File: config.mk
export PLATFORM = ihp-sg13g2
export DESIGN_NAME = mode_display_mux
export DESIGN_NICKNAME = d
export VERILOG_FILES = /design/src/rtl/display_pkg.sv /design/src/rtl/btn_debounce.sv /design/src/rtl/mode_display_mux.sv
export SDC_FILE = /design/constraint.sdc
export NUM_CORES = 1
export LEC_CHECK = 0
export ABC_CLOCK_PERIOD_IN_PS = 1200
export BUFFER_PORTS_ARGS = -buffer_cell sg13g2_buf_2
export CAP_MARGIN = 20
export CORE_MARGIN = 20
export CORE_UTILIZATION = 30
export CTS_CLUSTER_DIAMETER = 120
export DETAILED_ROUTE_END_ITERATION = 6
export PLACE_DENSITY = 0.58
export SLEW_MARGIN = 10
export SYNTH_ARGS = -nofsm -noshare
export SYNTH_HDL_FRONTEND = slang
export SYNTH_SLANG_ARGS = --single-unit
File: constraint.sdc
create_clock -name clk_100hz -period 1.2 [get_ports clk_100hz]
set_input_delay 0.12 -clock clk_100hz [delete_from_list [all_inputs] [get_ports clk_100hz]]
set_output_delay 0.12 -clock clk_100hz [all_outputs]
set_load 0.1 [all_outputs]
File: src/rtl/display_pkg.sv
// Shared display constants and width helpers used by the mode selector
// and its button debouncer.
package display_pkg;

    localparam logic [7:0] SEG_BLANK_DATA = 8'h00;
    localparam logic [7:0] SEG_BLANK_COM  = 8'hFF;

    localparam int unsigned MODE_WATCH     = 0;
    localparam int unsigned MODE_STOPWATCH = 1;
    localparam int unsigned MODE_ALARM     = 2;

    function automatic int unsigned clog2(input int unsigned v);
        int unsigned r;
        r = 0;
        while ((64'd1 << r) < 64'(v)) r = r + 1;
        return r;
    endfunction

    // Bits needed to index n values, never less than one.
    function automatic int unsigned width_for(input int unsigned n);
        return (clog2(n) < 1) ? 1 : clog2(n);
    endfunction

endpackage

File: src/rtl/btn_debounce.sv
// Push-button front end: two-flop synchronizer, level debouncer and a
// one-cycle registered pulse on each accepted press.
module btn_debounce
    import display_pkg::*;
#(
    parameter int unsigned DEBOUNCE_TICKS = 3
) (
    input  logic clk_100hz,
    input  logic rst,
    input  logic btn_raw,
    output logic press
);

    localparam int unsigned   CW       = width_for(DEBOUNCE_TICKS);
    localparam logic [CW-1:0] CNT_LAST = CW'(DEBOUNCE_TICKS - 1);

    logic [1:0]    sync_q, sync_d;
    logic [CW-1:0] cnt_q, cnt_d;
    logic          level_q, level_d;
    logic          level_prev_q, level_prev_d;
    logic          press_q, press_d;

    // Count consecutive synced samples that disagree with the accepted level.
    always_comb begin
        sync_d       = {sync_q[0], btn_raw};
        cnt_d        = '0;
        level_d      = level_q;
        level_prev_d = level_q;
        press_d      = level_q & ~level_prev_q;
        if (sync_q[1] != level_q) begin
            if (cnt_q == CNT_LAST) begin
                level_d = sync_q[1];
            end else begin
                cnt_d = cnt_q + CW'(1);
            end
        end
    end

    always_ff @(posedge clk_100hz or posedge rst) begin
        if (rst) begin
            sync_q       <= '0;
            cnt_q        <= '0;
            level_q      <= 1'b0;
            level_prev_q <= 1'b0;
            press_q      <= 1'b0;
        end else begin
            sync_q       <= sync_d;
            cnt_q        <= cnt_d;
            level_q      <= level_d;
            level_prev_q <= level_prev_d;
            press_q      <= press_d;
        end
    end

    assign press = press_q;

endmodule

File: src/rtl/mode_display_mux.sv
// Display source selector: steps through enabled modes on a debounced
// button, returns home on inactivity, and drives the shared 7-seg bus.
module mode_display_mux
    import display_pkg::*;
#(
    parameter int unsigned NUM_MODES      = 3,
    parameter int unsigned SEG_W          = 8,
    parameter int unsigned HOME_MODE      = 0,
    parameter int unsigned DEBOUNCE_TICKS = 3,
    parameter int unsigned TIMEOUT_TICKS  = 3000
) (
    input  logic                            clk_100hz,
    input  logic                            rst,
    input  logic                            mode_btn,
    input  logic                            activity,
    input  logic [NUM_MODES-1:0]            mode_en,
    input  logic [NUM_MODES*SEG_W-1:0]      seg_data_in,
    input  logic [NUM_MODES*SEG_W-1:0]      seg_com_in,
    output logic [SEG_W-1:0]                seg_data,
    output logic [SEG_W-1:0]                seg_com,
    output logic [width_for(NUM_MODES)-1:0] mode_sel,
    output logic                            mode_changed
);

    localparam int unsigned      MW         = width_for(NUM_MODES);
    localparam int unsigned      IW         = width_for(TIMEOUT_TICKS + 1);
    localparam logic [MW-1:0]    HOME       = MW'(HOME_MODE);
    localparam logic [IW-1:0]    IDLE_LAST  = IW'((TIMEOUT_TICKS == 0) ? 0 : TIMEOUT_TICKS - 1);
    localparam logic [IW-1:0]    IDLE_MAX   = '1;
    localparam logic [SEG_W-1:0] BLANK_DATA = {SEG_W{SEG_BLANK_DATA[0]}};
    // Commons are active-low; blank drives every digit inactive.
    localparam logic [SEG_W-1:0] BLANK_COM  = {SEG_W{SEG_BLANK_COM[0]}};

    logic                 press;
    logic [NUM_MODES-1:0] en_eff_c;
    logic                 cur_en_c;
    logic                 nxt_found_c;
    logic [MW-1:0]        nxt_idx_c;
    logic                 idle_hit_c;

    logic [MW-1:0]    mode_sel_q, mode_sel_d;
    logic [IW-1:0]    idle_q, idle_d;
    logic             mode_changed_q, mode_changed_d;
    logic [SEG_W-1:0] seg_data_q, seg_data_d;
    logic [SEG_W-1:0] seg_com_q, seg_com_d;

    btn_debounce #(
        .DEBOUNCE_TICKS(DEBOUNCE_TICKS)
    ) u_btn (
        .clk_100hz(clk_100hz),
        .rst      (rst),
        .btn_raw  (mode_btn),
        .press    (press)
    );

    assign en_eff_c = mode_en | (NUM_MODES'(1) << HOME_MODE);

    // Enable of the current mode and the nearest enabled mode ahead of it.
    always_comb begin
        int unsigned cur;
        int unsigned off;
        int unsigned best_off;
        cur         = 32'(mode_sel_q);
        off         = 0;
        best_off    = NUM_MODES;
        cur_en_c    = 1'b0;
        nxt_found_c = 1'b0;
        nxt_idx_c   = mode_sel_q;
        for (int unsigned k = 0; k < NUM_MODES; k++) begin
            off = (k >= cur) ? (k - cur) : (k + NUM_MODES - cur);
            if (mode_sel_q == MW'(k)) begin
                cur_en_c = en_eff_c[k];
            end
            if (en_eff_c[k] && (off != 0) && (off < best_off)) begin
                best_off    = off;
                nxt_idx_c   = MW'(k);
                nxt_found_c = 1'b1;
            end
        end
    end

    assign idle_hit_c = (TIMEOUT_TICKS != 0) && (mode_sel_q != HOME) && !press
                        && !activity && (idle_q == IDLE_LAST);

    // Mode selection: disabled-mode recovery beats a press, a press beats timeout.
    always_comb begin
        mode_sel_d = mode_sel_q;
        idle_d     = idle_q;
        if ((mode_sel_q != HOME) && !cur_en_c) begin
            mode_sel_d = HOME;
        end else if (press) begin
            if (nxt_found_c) begin
                mode_sel_d = nxt_idx_c;
            end
        end else if (idle_hit_c) begin
            mode_sel_d = HOME;
        end

        if (press || activity || (mode_sel_d != mode_sel_q) || (mode_sel_q == HOME)) begin
            idle_d = '0;
        end else if (idle_q != IDLE_MAX) begin
            idle_d = idle_q + IW'(1);
        end

        mode_changed_d = (mode_sel_d != mode_sel_q);

        seg_data_d = BLANK_DATA;
        seg_com_d  = BLANK_COM;
        for (int unsigned k = 0; k < NUM_MODES; k++) begin
            if (mode_sel_q == MW'(k)) begin
                seg_data_d = seg_data_in[k*SEG_W +: SEG_W];
                seg_com_d  = seg_com_in[k*SEG_W +: SEG_W];
            end
        end
    end

    always_ff @(posedge clk_100hz or posedge rst) begin
        if (rst) begin
            mode_sel_q     <= HOME;
            idle_q         <= '0;
            mode_changed_q <= 1'b0;
            seg_data_q     <= BLANK_DATA;
            seg_com_q      <= BLANK_COM;
        end else begin
            mode_sel_q     <= mode_sel_d;
            idle_q         <= idle_d;
            mode_changed_q <= mode_changed_d;
            seg_data_q     <= seg_data_d;
            seg_com_q      <= seg_com_d;
        end
    end

    assign mode_sel     = mode_sel_q;
    assign mode_changed = mode_changed_q;
    assign seg_data     = seg_data_q;
    assign seg_com      = seg_com_q;

endmodule
# After elaboration in Yosys (flattened, before gate mapping)
# Index checks and enable logic that the tools add are counted.
[word_totals]
regBits = 38
latchBits = 0
ramBits = 0
romBits = 0
input_bits = 55
output_inout_bits = 19
word_cells = 83
n_memories = 0
[op_classes]
addsub = 8
n_mul = 0
div_mod_pow = 0
n_lt_le_gt_ge = 6
eq_ne = 7
shifts = 0
muxes = 28
bitwise_logic = 2
n_reduce_logical = 22
[ops]
columns = ["operator", "n"]
rows = [
  ["$mux 32", 5],
  ["$reduce_bool 32->1", 3],
  ["$lt 32x32->1", 2],
  ["$mux 8", 6],
  ["$lt 32x2->1 const B", 1],
  ["$mux 12", 2],
  ["$mux 2", 9],
  ["$add 12x1->12 const B", 1],
  ["$eq 12x12->1 const B", 1],
  ["$ne 12x12->1 const B", 1],
  ["$logic_and 1x1->1", 9],
  ["$sub 3x2->4 const A", 2],
  ["$mux 1", 6],
  ["$sub 1x2->3 const A", 2],
  ["$sub 2x2->3 const A", 2],
  ["$eq 2x2->1 const B", 2],
  ["$ge 1x2->1 const A", 2],
  ["$reduce_bool 2->1", 2],
  ["$logic_not 1->1", 3],
  ["$logic_or 1x1->1", 3],
  ["$add 2x1->2 const B", 1],
  ["$eq 2x1->1 const B", 1],
  ["$ge 2x2->1 const A", 1],
  ["$logic_not 2->1", 1],
  ["5 further kinds", 5],
]

# Logic depth before layout (Yosys ltp)
# Gate-level depths: netlist of run 1.
[logic_depth]
word_depth = 18
ltp_mapped = 6
depth_no_buf = 4

# Modules after synthesis
# A second synthesis of run 1 with hierarchy kept.
[unflattened]
hier_cells = 202
area_unflattened_um2 = 3423.7
[modules_own_cells]
columns = ["mod", "n_inst", "cells_per_inst", "area_per_inst_um2", "seq_area_each_um2"]
rows = [
  ["mode_display_mux", 1, 187, 2997.4, 1518.7],
  ["btn_debounce", 1, 15, 426.4, 342.9],
]

# Least setup slack after synthesis of run 1
# No wires, ideal clock.
[synth_timing]
kind = "register to register"
start = "reg mode_sel_q[0], in the netlist mode_sel[0]"
end = "reg idle_q[9]"
setup_time_ns = 0.139
t_arrival_ns = 1.177
required_ns = 1.061
path_slack_ns = -0.116
stages_incl_launch_ff = 6
n_path_buf = 1
synth_period_minus_slack_ns = 1.316
cell_sequence = "dfrbpq_1 -> inv_1 -> mux2_1 -> or4_1 -> buf_4 -> a221oi_1"
[synth_via]
elab_chain_len = 18
word_cells_on_any_way = 52
cone_classes = "6 x add/sub; 6 x order compare; 3 x eq/ne; 19 x mux; 18 x reduce/logical"
[synth_rtl]
columns = ["item", "line", "rtl"]
rows = [
  ["start, declared", "mode_display_mux.sv:41", "logic [MW-1:0] mode_sel_q, mode_sel_d;"],
  ["start signal, assigned", "mode_display_mux.sv:125", "mode_sel_q <= mode_sel_d;"],
  ["$sub 2x2->3, or another cell as far along", "mode_display_mux.sv:70", "off = (k >= cur) ? (k - cur) : (k + NUM_MODES - cur);"],
  ["$mux 32", "mode_display_mux.sv:70", ""],
  ["$lt 32x2->1 or $reduce_bool 32->1 (tied branches)", "mode_display_mux.sv:74", "if (en_eff_c[k] && (off != 0) && (off < best_off)) begin"],
  ["$logic_and 1x1->1", "mode_display_mux.sv:74", ""],
  ["$mux 32", "mode_display_mux.sv:74", ""],
  ["$lt 32x32->1", "mode_display_mux.sv:74", ""],
  ["$logic_and 1x1->1", "mode_display_mux.sv:74", ""],
  ["$mux 32", "mode_display_mux.sv:74", ""],
  ["[2 not listed]", "n/a", ""],
  ["$mux 2 or $mux 1 (tied branches)", "mode_display_mux.sv:74", ""],
  ["$mux 2", "mode_display_mux.sv:92", "if (nxt_found_c) begin"],
  ["$mux 2", "mode_display_mux.sv:91", "end else if (press) begin"],
  ["$mux 2", "mode_display_mux.sv:89", "if ((mode_sel_q != HOME) && !cur_en_c) begin"],
  ["$ne 2x2->1", "mode_display_mux.sv:99", "if (press || activity || (mode_sel_d != mode_sel_q) || (mode_sel_q == HOME)) begin"],
  ["$logic_or 1x1->1", "mode_display_mux.sv:99", ""],
  ["$logic_or 1x1->1 *", "mode_display_mux.sv:99", ""],
  ["$mux 12 or $reduce_bool 2->1 (tied branches)", "n/a", ""],
  ["end signal, assigned", "mode_display_mux.sv:126", "idle_q <= idle_d;"],
  ["end, declared", "mode_display_mux.sv:42", "logic [IW-1:0] idle_q, idle_d;"],
]
# Mark *: on every way between the ends. The rest lies on a longest branch, timed or not.
# A chain may end at the register's enable or synchronous reset.

# Worst setup path in the final report of run 1
[layout_timing]
start = "reg idle_q[0]"
end = "reg idle_q[6]"
[layout_via]
elab_chain_len = 9
word_cells_on_any_way = 13
cone_classes = "1 x add/sub; 3 x eq/ne; 5 x mux; 4 x reduce/logical"
[layout_rtl]
columns = ["item", "line", "rtl"]
rows = [
  ["$eq 12x12->1", "mode_display_mux.sv:83", "&& !activity && (idle_q == IDLE_LAST);"],
  ["$logic_and 1x1->1", "mode_display_mux.sv:83", ""],
  ["$mux 2", "mode_display_mux.sv:95", "end else if (idle_hit_c) begin"],
  ["$mux 2", "mode_display_mux.sv:91", ""],
  ["$mux 2", "mode_display_mux.sv:89", ""],
  ["$ne 2x2->1", "mode_display_mux.sv:99", ""],
  ["$logic_or 1x1->1 (2 in series)", "mode_display_mux.sv:99", ""],
  ["$mux 12 or $reduce_bool 2->1 (tied branches)", "n/a", ""],
]
# Parallel ways exist; a longest one is shown, timed or not. The select of a mux whose other input is x is not followed.

==> results of run 1 <==
[how the worst max path moves through the flow]
stage,from,to,depth (start not counted)
CTS,idle_q[0],idle_q[5],5
finish,idle_q[0],idle_q[6],5
floorplan,mode_sel[0],idle_q[9],5
global placement,idle_q[0],idle_q[5],5
global route,idle_q[0],idle_q[5],5
detailed placement,idle_q[0],idle_q[6],5
[registers in the layout (all words and copies together) (netlist names)]
name and cells:
idle_q 12, mode_changed 1, mode_sel 2, seg_com 8
seg_data 8, u_btn.cnt_q 2, u_btn.level_prev_d 1, u_btn.level_prev_q 1
u_btn.press 1, u_btn.sync_q 2
[metrics by stage]
step / std cells / util, %
detailed placement: 282 / 38.34
CTS: 298 / 40.06
global placement: 282 / 38.34
floorplan: 198 / -
global route: 298 / 40.06
finish: 298 / 40.06
[cells in the final DEF, fill, tap and decap left out]
| cell type | count |
|---|---|
| nand2b_1 | 9 |
| nor3_2 | 5 |
| and2_1 | 11 |
| xnor2_1 | 3 |
| a221oi_1 | 1 |
| nor2b_1 | 6 |
| nor2_2 | 1 |
| and4_1 | 3 |
| nand4_1 | 5 |
| or2_1 | 2 |
| a22oi_1 | 2 |
| nor4_1 | 3 |
| a21o_1 | 1 |
| nand3_1 | 4 |
| dlygate4sd3_1 | 1 |
| buf_2 | 74 |
| buf_4 | 9 |
| mux2_1 | 10 |
| buf_1 | 23 |
| inv_1 | 17 |
| and3_1 | 2 |
| buf_8 | 1 |
| dfrbpq_2 | 2 |
| o21ai_1 | 20 |
| nor2_1 | 7 |
| or4_1 | 1 |
| dfrbpq_1 | 36 |
| a21oi_1 | 18 |
| nand2_1 | 13 |
| nor3_1 | 8 |
[per-layer routing]
layer   up-vias  wire length, um  global-route usage [%]
Metal4        0              206                       0
Metal5        -                0                       0
Metal2      687             3934                   12.12
Metal1      909                -                       -
Metal3       32             3276                   7.677
[cell type report]
class / instances / area [um^2] / share of cell area [%]
flip-flops and latches: 38 / 1865 / 42.82
multi-input cells: 135 / 1390 / 31.90
repair buffers: 95 / 849.1 / 19.49
clock buffers: 13 / 159.7 / 3.665
inverters: 15 / 81.65 / 1.874
clock inverters: 2 / 10.89 / 0.2499
[worst reg2reg max path, stage delays in order (launching register included)]
cell and delay, ps:
dfrbpq_1 230, and3_1 230, and4_1 190, or4_1 100
buf_1 150, nor3_2 70
[cells by family (layout without fill, tap and decap cells)]
| kind of cell | count (synthesis) | in the layout | share of synthesized area [%] |
|---|---|---|---|
| AND/OR/NAND/NOR | 80 | 80 | 22.52 |
| AO/OA/AOI/OAI | 42 | 42 | 11.50 |
| flip-flops | 38 | 38 | 54.37 |
| buffers and inverters | 25 | 125 | 5.035 |
| multiplexers | 10 | 10 | 5.300 |
| XOR/XNOR | 3 | 3 | 1.272 |
[report_power, final]
group	internal, W	switching [W]
sequential	0.00226	0.000110
clock	0.000317	0.000294
combinational	0.000552	0.00157
total	0.00313	0.00197
==> results.yml, run 1 <==
final_layout:
  final_cell_area_um2: 4356
  insertedDiodeCount: 0
  num-fill-cells: 723
  fin_nets: 349
  drive_gt1_share_pct: 30.87
  syn_to_final_growth_pct: 27.24
global_routing:
  gr-total-overflow: 0
  grt_pass1_vias: 1740
  grt_start_max_net_pins: 9
  grt.total_usage_pct: 4.815
  grt_pass1_wl_mm: 11.23
  antenna_found_initial: 0
timing:
  timing_hold_violations_final: 0
  slew_violations: 0
  max_freq_mhz: 922.6
  finalSetupViolCount: 0
  skew_ps: 5.906
  setup-tns-final_ps: 0
  worst_slack_ps: 116.1
  tightest_slew_ps: 311.4
  rsz0062_at_grt: "no"
  period_share_pct: 90.32
  drv_fanout: 0
  maxSlewHeadroom_pct: 87.58
  whs_ps: 52.48
  layout_min_cycle_time_ps: 1084
drt:
  finalWirelength_mm: 7.417
  drc: 0
  postRouteAntennaNets: 0
  drt_iter0_markers: 81
  via_count: 1628
  dr.pass1.iters: 4
  via_per_inst: 5.463
  wl_per_cell_um: 24.89
worst_hold_path:
  holdCritPathClass: "input pin to register"
  hold_depth: 3
  whs_endpoint: "seg_data[0]"
  min_from: "seg_data_in[8]"
synthesis:
  synth_seq_cells: 38
  netlist-cell-type-count: 27
  yosys_most_used_dff: "dfrbpq_1"
  synthTopCellsByArea: "dfrbpq_1 54%, mux2_1 5.3%, o21ai_1 5.3%"
  yosysWarnings: 1
  synth_nets: 253
  synth_area_um2: 3424
  syn-instance-count: 198
  synth_top_area_share_pct: 54.37
  yosysTopAreaCell: "dfrbpq_1"
  synthTopCellsByCount: "38 x dfrbpq_1, 20 x o21ai_1, 18 x a21oi_1"
  syn_area_per_cell_um2: 17.29
  yosysMostFrequentCell: "dfrbpq_1"
  yosysSeqAreaShare_pct: 54.37
floorplan:
  dieArea_um2: 21560
  coreArea_um2: 10880
  nWellTaps: 0
  row_count: 27
  start_util_pct: 31.48
  num_io_pins: 74
  die_w_um: 146.8
  floorplan.die.height_um: 146.8
cts:
  cts_inserted_buffers: 9
  cts_buffer_depth: 2
  htreeDepth: 3
  clk_transition_reported_paths_ps: 40
  holdBufCountCts: 1
  cts_tree: "done"
  clk_latency_ps: 230
  numClockSinks: 38
  cts_root_buf: "buf_4"
  cts_resized: 0
  cts_setup_buffers: 0
critical_path:
  path_cells: "and3_1 -> and4_1 -> or4_1 -> buf_1 -> nor3_2"
  end_kind: "register"
  regToRegSetupSlack_ps: 120
  arrival_ps: 1190
  crit_family: "simple AND/OR/NAND/NOR gates"
  critPathKind: "register to register"
  slowest_delay_ps: 230
  crit_slowest_cell: "dfrbpq_1"
  worstRegToRegCells: 5
  reg2reg_to: "idle_q[6]"
  r2r_start: "idle_q[0]"
  crit_buf_inv: 1
  required_ps: 1310
  cp_max_fo: 8
  cp-start-kind: "register"
pwr:
  power.density_nw_per_um2: 1171
  p_leak_nw: 422.4
  finalPower_w: 0.005103
  ir_drop_v: 0.009187
placed_design:
  dpl_cell_area_um2: 4169
  finalWeightedCongestion: 0.5669
  pre_cts_ws_ps: 117.1
  io_buffers: 72
  dp_hpwl_mm: 6.009
run_status:
  outcome: "complete, no violations"
job:
  cap_viol_max_count: 0
Power figures use the tool's default switching activity.
==> inputs of run 2 (changes only) <==
Settings changed: CORE_MARGIN 20 to 18.
==> results.yml, run 2 (synthesized netlist as in run 1, its figures left out) <==
global_routing:
  grt_start_max_net_pins: 9
  grt.total_usage_pct: 5.222
  grt_pass1_wl_mm: 11.52
  grt_pass1_vias: 1801
  antenna_found_initial: 0
  metal3_usage_pct: 8.490
  grt_use_metal2_pct: 12.88
  busiest_layer: "Metal2"
  grtUsagemetal4_pct: 0
  gr-total-overflow: 0
floorplan:
  nWellTaps: 0
  dieArea_um2: 20400
  die_w_um: 142.8
  num_io_pins: 74
  coreArea_um2: 11280
  row_count: 28
  floorplan.die.height_um: 142.8
  start_util_pct: 30.36
placed_design:
  dp_hpwl_mm: 5.840
  finalWeightedCongestion: 0.5448
  dpl_cell_area_um2: 4137
  pre_cts_ws_ps: 139.2
  io_buffers: 72
cts:
  clk_transition_reported_paths_ps: 40
  clk_latency_ps: 220
  cts_root_buf: "buf_4"
  numClockSinks: 38
  cts_buffer_depth: 2
  cts_resized: 0
  htreeDepth: 3
  cts_inserted_buffers: 9
  cts_tree: "done"
final_layout:
  final_cell_area_um2: 4331
  final_cell_mix: "73 x buf_2, 36 x dfrbpq_1, 24 x buf_1"
  final_common_cell: "buf_2"
  largest_register_ffs: 12
  fin_nets: 347
  top_register: "idle_q"
  insertedDiodeCount: 0
  num-fill-cells: 741
  seq_area_um2: 1865
  syn_to_final_growth_pct: 26.50
  multi_input_area_um2: 1390
  drive_gt1_share_pct: 30.30
  postLayoutCoreUtil_pct: 38.40
drt:
  via_per_inst: 5.630
  finalWirelength_mm: 7.286
  via_count: 1672
  dr.pass1.iters: 4
  wl_per_cell_um: 24.53
  drt_iter0_markers: 70
  drc: 0
  postRouteAntennaNets: 0
timing:
  worst_slack_ps: 127.9
  timing_hold_violations_final: 0
  max_freq_mhz: 932.8
  finalSetupViolCount: 0
  skew_ps: 4.549
  rsz0062_at_grt: "no"
  maxSlewHeadroom_pct: 88.58
  drv_fanout: 0
  period_share_pct: 89.34
  setup-tns-final_ps: 0
  slew_violations: 0
  tightest_slew_ps: 286.5
  layout_min_cycle_time_ps: 1072
pwr:
  ir_drop_v: 0.007955
  p_leak_nw: 448.9
  power.density_nw_per_um2: 1175
worst_hold_path:
  min_from: "seg_data_in[10]"
  holdCritPathClass: "input pin to register"
  whs_endpoint: "seg_data[2]"
  hold_depth: 3
critical_path:
  arrival_ps: 1180
  required_ps: 1310
  critPathKind: "register to register"
  reg2reg_to: "idle_q[5]"
  cp_max_fo: 5
  end_kind: "register"
  r2r_start: "idle_q[7]"
  cp-start-kind: "register"
  worstRegToRegCells: 5
  regToRegSetupSlack_ps: 130
job:
  cap_viol_max_count: 0
run_status:
  outcome: "complete, no violations"
==> run 2: power by group <==
group          switching, W  internal [W]
sequential         0.000118       0.00226
combinational       0.00155      0.000540
clock              0.000292      0.000326
==> run 2: worst max path at each step <==
stage / from / end / slack, ps
floorplan: mode_sel[0] / idle_q[9] / 80
global placement: idle_q[7] / idle_q[1] / 160
detailed placement: idle_q[7] / idle_q[5] / 140
CTS: idle_q[7] / idle_q[5] / 120
global route: mode_sel[1] / seg_com[3] / 30
finish: idle_q[7] / idle_q[5] / 130
==> run 2: through the flow <==
step                      instances  power (W)  hold WS (ps)
after global routing            297   0.005350         30.01
after floorplan                 198   0.004013         152.2
after detailed placement        280   0.004515         189.5
after global placement          280   0.004503         187.4
final                           297   0.005087         52.00
after CTS                       297   0.005152         38.11
==> run 2: per-layer routing <==
layer | share of wire (%) | wire, um | up-vias
Metal5 | 0 | 0 | -
Metal4 | 2.2 | 158 | 0
Metal3 | 44 | 3206 | 18
Metal2 | 54 | 3921 | 752
Metal1 | - | - | 902
==> run 2: critical path, cell delays in order (launching register included) <==
cell and delay, ps:
dfrbpq_1 240, and4_1 230, and4_1 180, or4_1 100, buf_1 140, nor3_2 70
==> run 2: layout make-up <==
cell class	instances	share of cell area [%]
clock buffers	14	3.854
clock inverters	2	0.2514
inverters	15	1.885
multi-input cells	135	32.09
flip-flops and latches	38	43.07
repair buffers	93	18.85
==> run 2: what timing repair did <==
item / 4_1_cts / 5_1_grt
endpoints found under the hold margin: 1 / 0
setup buffers: 0 / 0
hold buffers: 1 / 0
==> inputs of run 3 (changes only) <==
Settings changed: CORE_UTILIZATION 30 to 49, PLACE_DENSITY 0.58 to 0.85.
==> results.yml, run 3 (synthesized netlist as in run 1, its figures left out) <==
timing:
  whs_ps: 50.78
  period_share_pct: 94.80
  skew_ps: 7.110
  maxSlewHeadroom_pct: 88.52
  timing_hold_violations_final: 0
  slew_violations: 0
  tightest_slew_ps: 287.8
  worst_slack_ps: 62.44
  rsz0062_at_grt: "no"
  setup-tns-final_ps: 0
  layout_min_cycle_time_ps: 1138
  max_freq_mhz: 879.1
  drv_fanout: 0
  finalSetupViolCount: 0
cts:
  numClockSinks: 38
  clk_transition_reported_paths_ps: 50
  cts_tree: "done"
  cts_root_buf: "buf_4"
  cts_setup_buffers: 0
  htreeDepth: 3
  cts_resized: 0
  clk_latency_ps: 230
  cts_inserted_buffers: 9
  holdBufCountCts: 1
  cts_buffer_depth: 2
critical_path:
  end_kind: "register"
  crit_family: "simple AND/OR/NAND/NOR gates"
  crit_buf_inv: 2
  critPathKind: "register to register"
  crit_slowest_cell: "or4_1"
  slowest_delay_ps: 270
  required_ps: 1300
  cp-start-kind: "register"
  cp_max_fo: 7
  arrival_ps: 1240
  path_cells: "inv_1 -> mux2_1 -> or4_1 -> buf_8 -> nor3_2"
drt:
  drc: 0
  drt_iter0_markers: 62
  wl_per_cell_um: 23.82
  finalWirelength_mm: 7.122
  via_count: 1674
  postRouteAntennaNets: 0
  via_per_inst: 5.599
  dr.pass1.iters: 4
pwr:
  power.density_nw_per_um2: 1173
  pwr-share-comb_pct: 41.6
  ir_drop_v: 0.01405
  p_int_w: 0.003135
  pwr-share-seq_pct: 46.2
  power.share.clock_pct: 12.1
  p_leak_nw: 168.7
  p_sw_w: 0.001978
  swShare_pct: 38.69
placed_design:
  pre_cts_ws_ps: 73.95
  io_buffers: 72
  dp_hpwl_mm: 5.716
  finalWeightedCongestion: 0.5667
  dp.cells: 282
final_layout:
  stdcell_count: 299
  drive_gt1_share_pct: 30.10
  largest_register_ffs: 12
  final_common_cell: "buf_2"
  num-fill-cells: 313
  fin_nets: 349
  multi_input_area_um2: 1390
  insertedDiodeCount: 0
  postLayoutCoreUtil_pct: 66.14
  final_cell_mix: "72 x buf_2, 36 x dfrbpq_1, 26 x buf_1"
  syn_to_final_growth_pct: 27.34
  top_register: "idle_q"
  seq_area_um2: 1865
global_routing:
  grt_pass1_vias: 1683
  antenna_found_initial: 0
  gr-total-overflow: 0
  grt_start_max_net_pins: 9
  grt_pass1_wl_mm: 10.57
  grt.total_usage_pct: 6.986
floorplan:
  dieArea_um2: 14300
  row_count: 21
  num_io_pins: 74
  floorplan.die.height_um: 119.6
  coreArea_um2: 6592
  start_util_pct: 51.94
  nWellTaps: 0
  die_w_um: 119.6
job:
  cap_viol_max_count: 0
worst_hold_path:
  holdCritPathClass: "input pin to register"
run_status:
  outcome: "complete, no violations"
-- run 3: cell count changes in the layout (fill, tap and decap cells not counted), sizes merged --
cell and change:
buf +2
-- run 3: final timing paths --
kind | slack (ps) | endpoint | from | cells after the start
max | 60 | idle_q[5] | mode_sel[0] | 5
min | 50 | seg_data[7] | seg_data_in[15] | 3
max reg2reg | 60 | idle_q[5] | mode_sel[0] | 5
min reg2reg | 210 | u_btn.sync_q[1] | u_btn.sync_q[0] | 0
max in group asynchronous | 710 | seg_com[1] | rst | 3
min in group asynchronous | 210 | mode_sel[0] | rst | 2
-- run 3: metrics by stage --
step                      instance area, um^2  total power, W
final                                    4360        0.005113
after floorplan                          3427        0.004013
after CTS                                4360        0.005135
after detailed placement                 4166        0.004513
after global placement                   4166        0.004478
after global routing                     4360        0.005327
-- run 3: worst register-to-register path, delay by kind of cell, from the launching register on --
family / cells / stage delay, ps
and+or+nand+nor: 2 / 360
muxes: 1 / 180
buffers and inverters: 2 / 250
DFF: 1 / 220
-- run 3: power by group through the flow --
| stage | Combinational, W | Sequential [W] | Clock, W |
|---|---|---|---|
| floorplan | 0.00107 | 0.00295 | 0 |
| global placement | 0.00210 | 0.00238 | 0 |
| detailed placement | 0.00213 | 0.00239 | 0 |
| CTS | 0.00213 | 0.00237 | 0.000631 |
| global route | 0.00224 | 0.00239 | 0.000692 |
| finish | 0.00213 | 0.00236 | 0.000621 |
-- run 3: final cells by class --
| type | count | area share (%) |
|---|---|---|
| clock buffer | 14 | 3.829 |
| clock inverter | 2 | 0.2497 |
| inverter | 15 | 1.873 |
| multi-input combinational | 135 | 31.88 |
| sequential | 38 | 42.78 |
| timing repair buffer | 95 | 19.39 |
-- run 3: per-layer routing --
layer	up-vias	global-route usage [%]	wire, um
Metal3	38	9.899	2827
Metal2	731	19.21	4112
Metal4	2	0	162
Metal5	-	0	21
Metal1	903	-	-
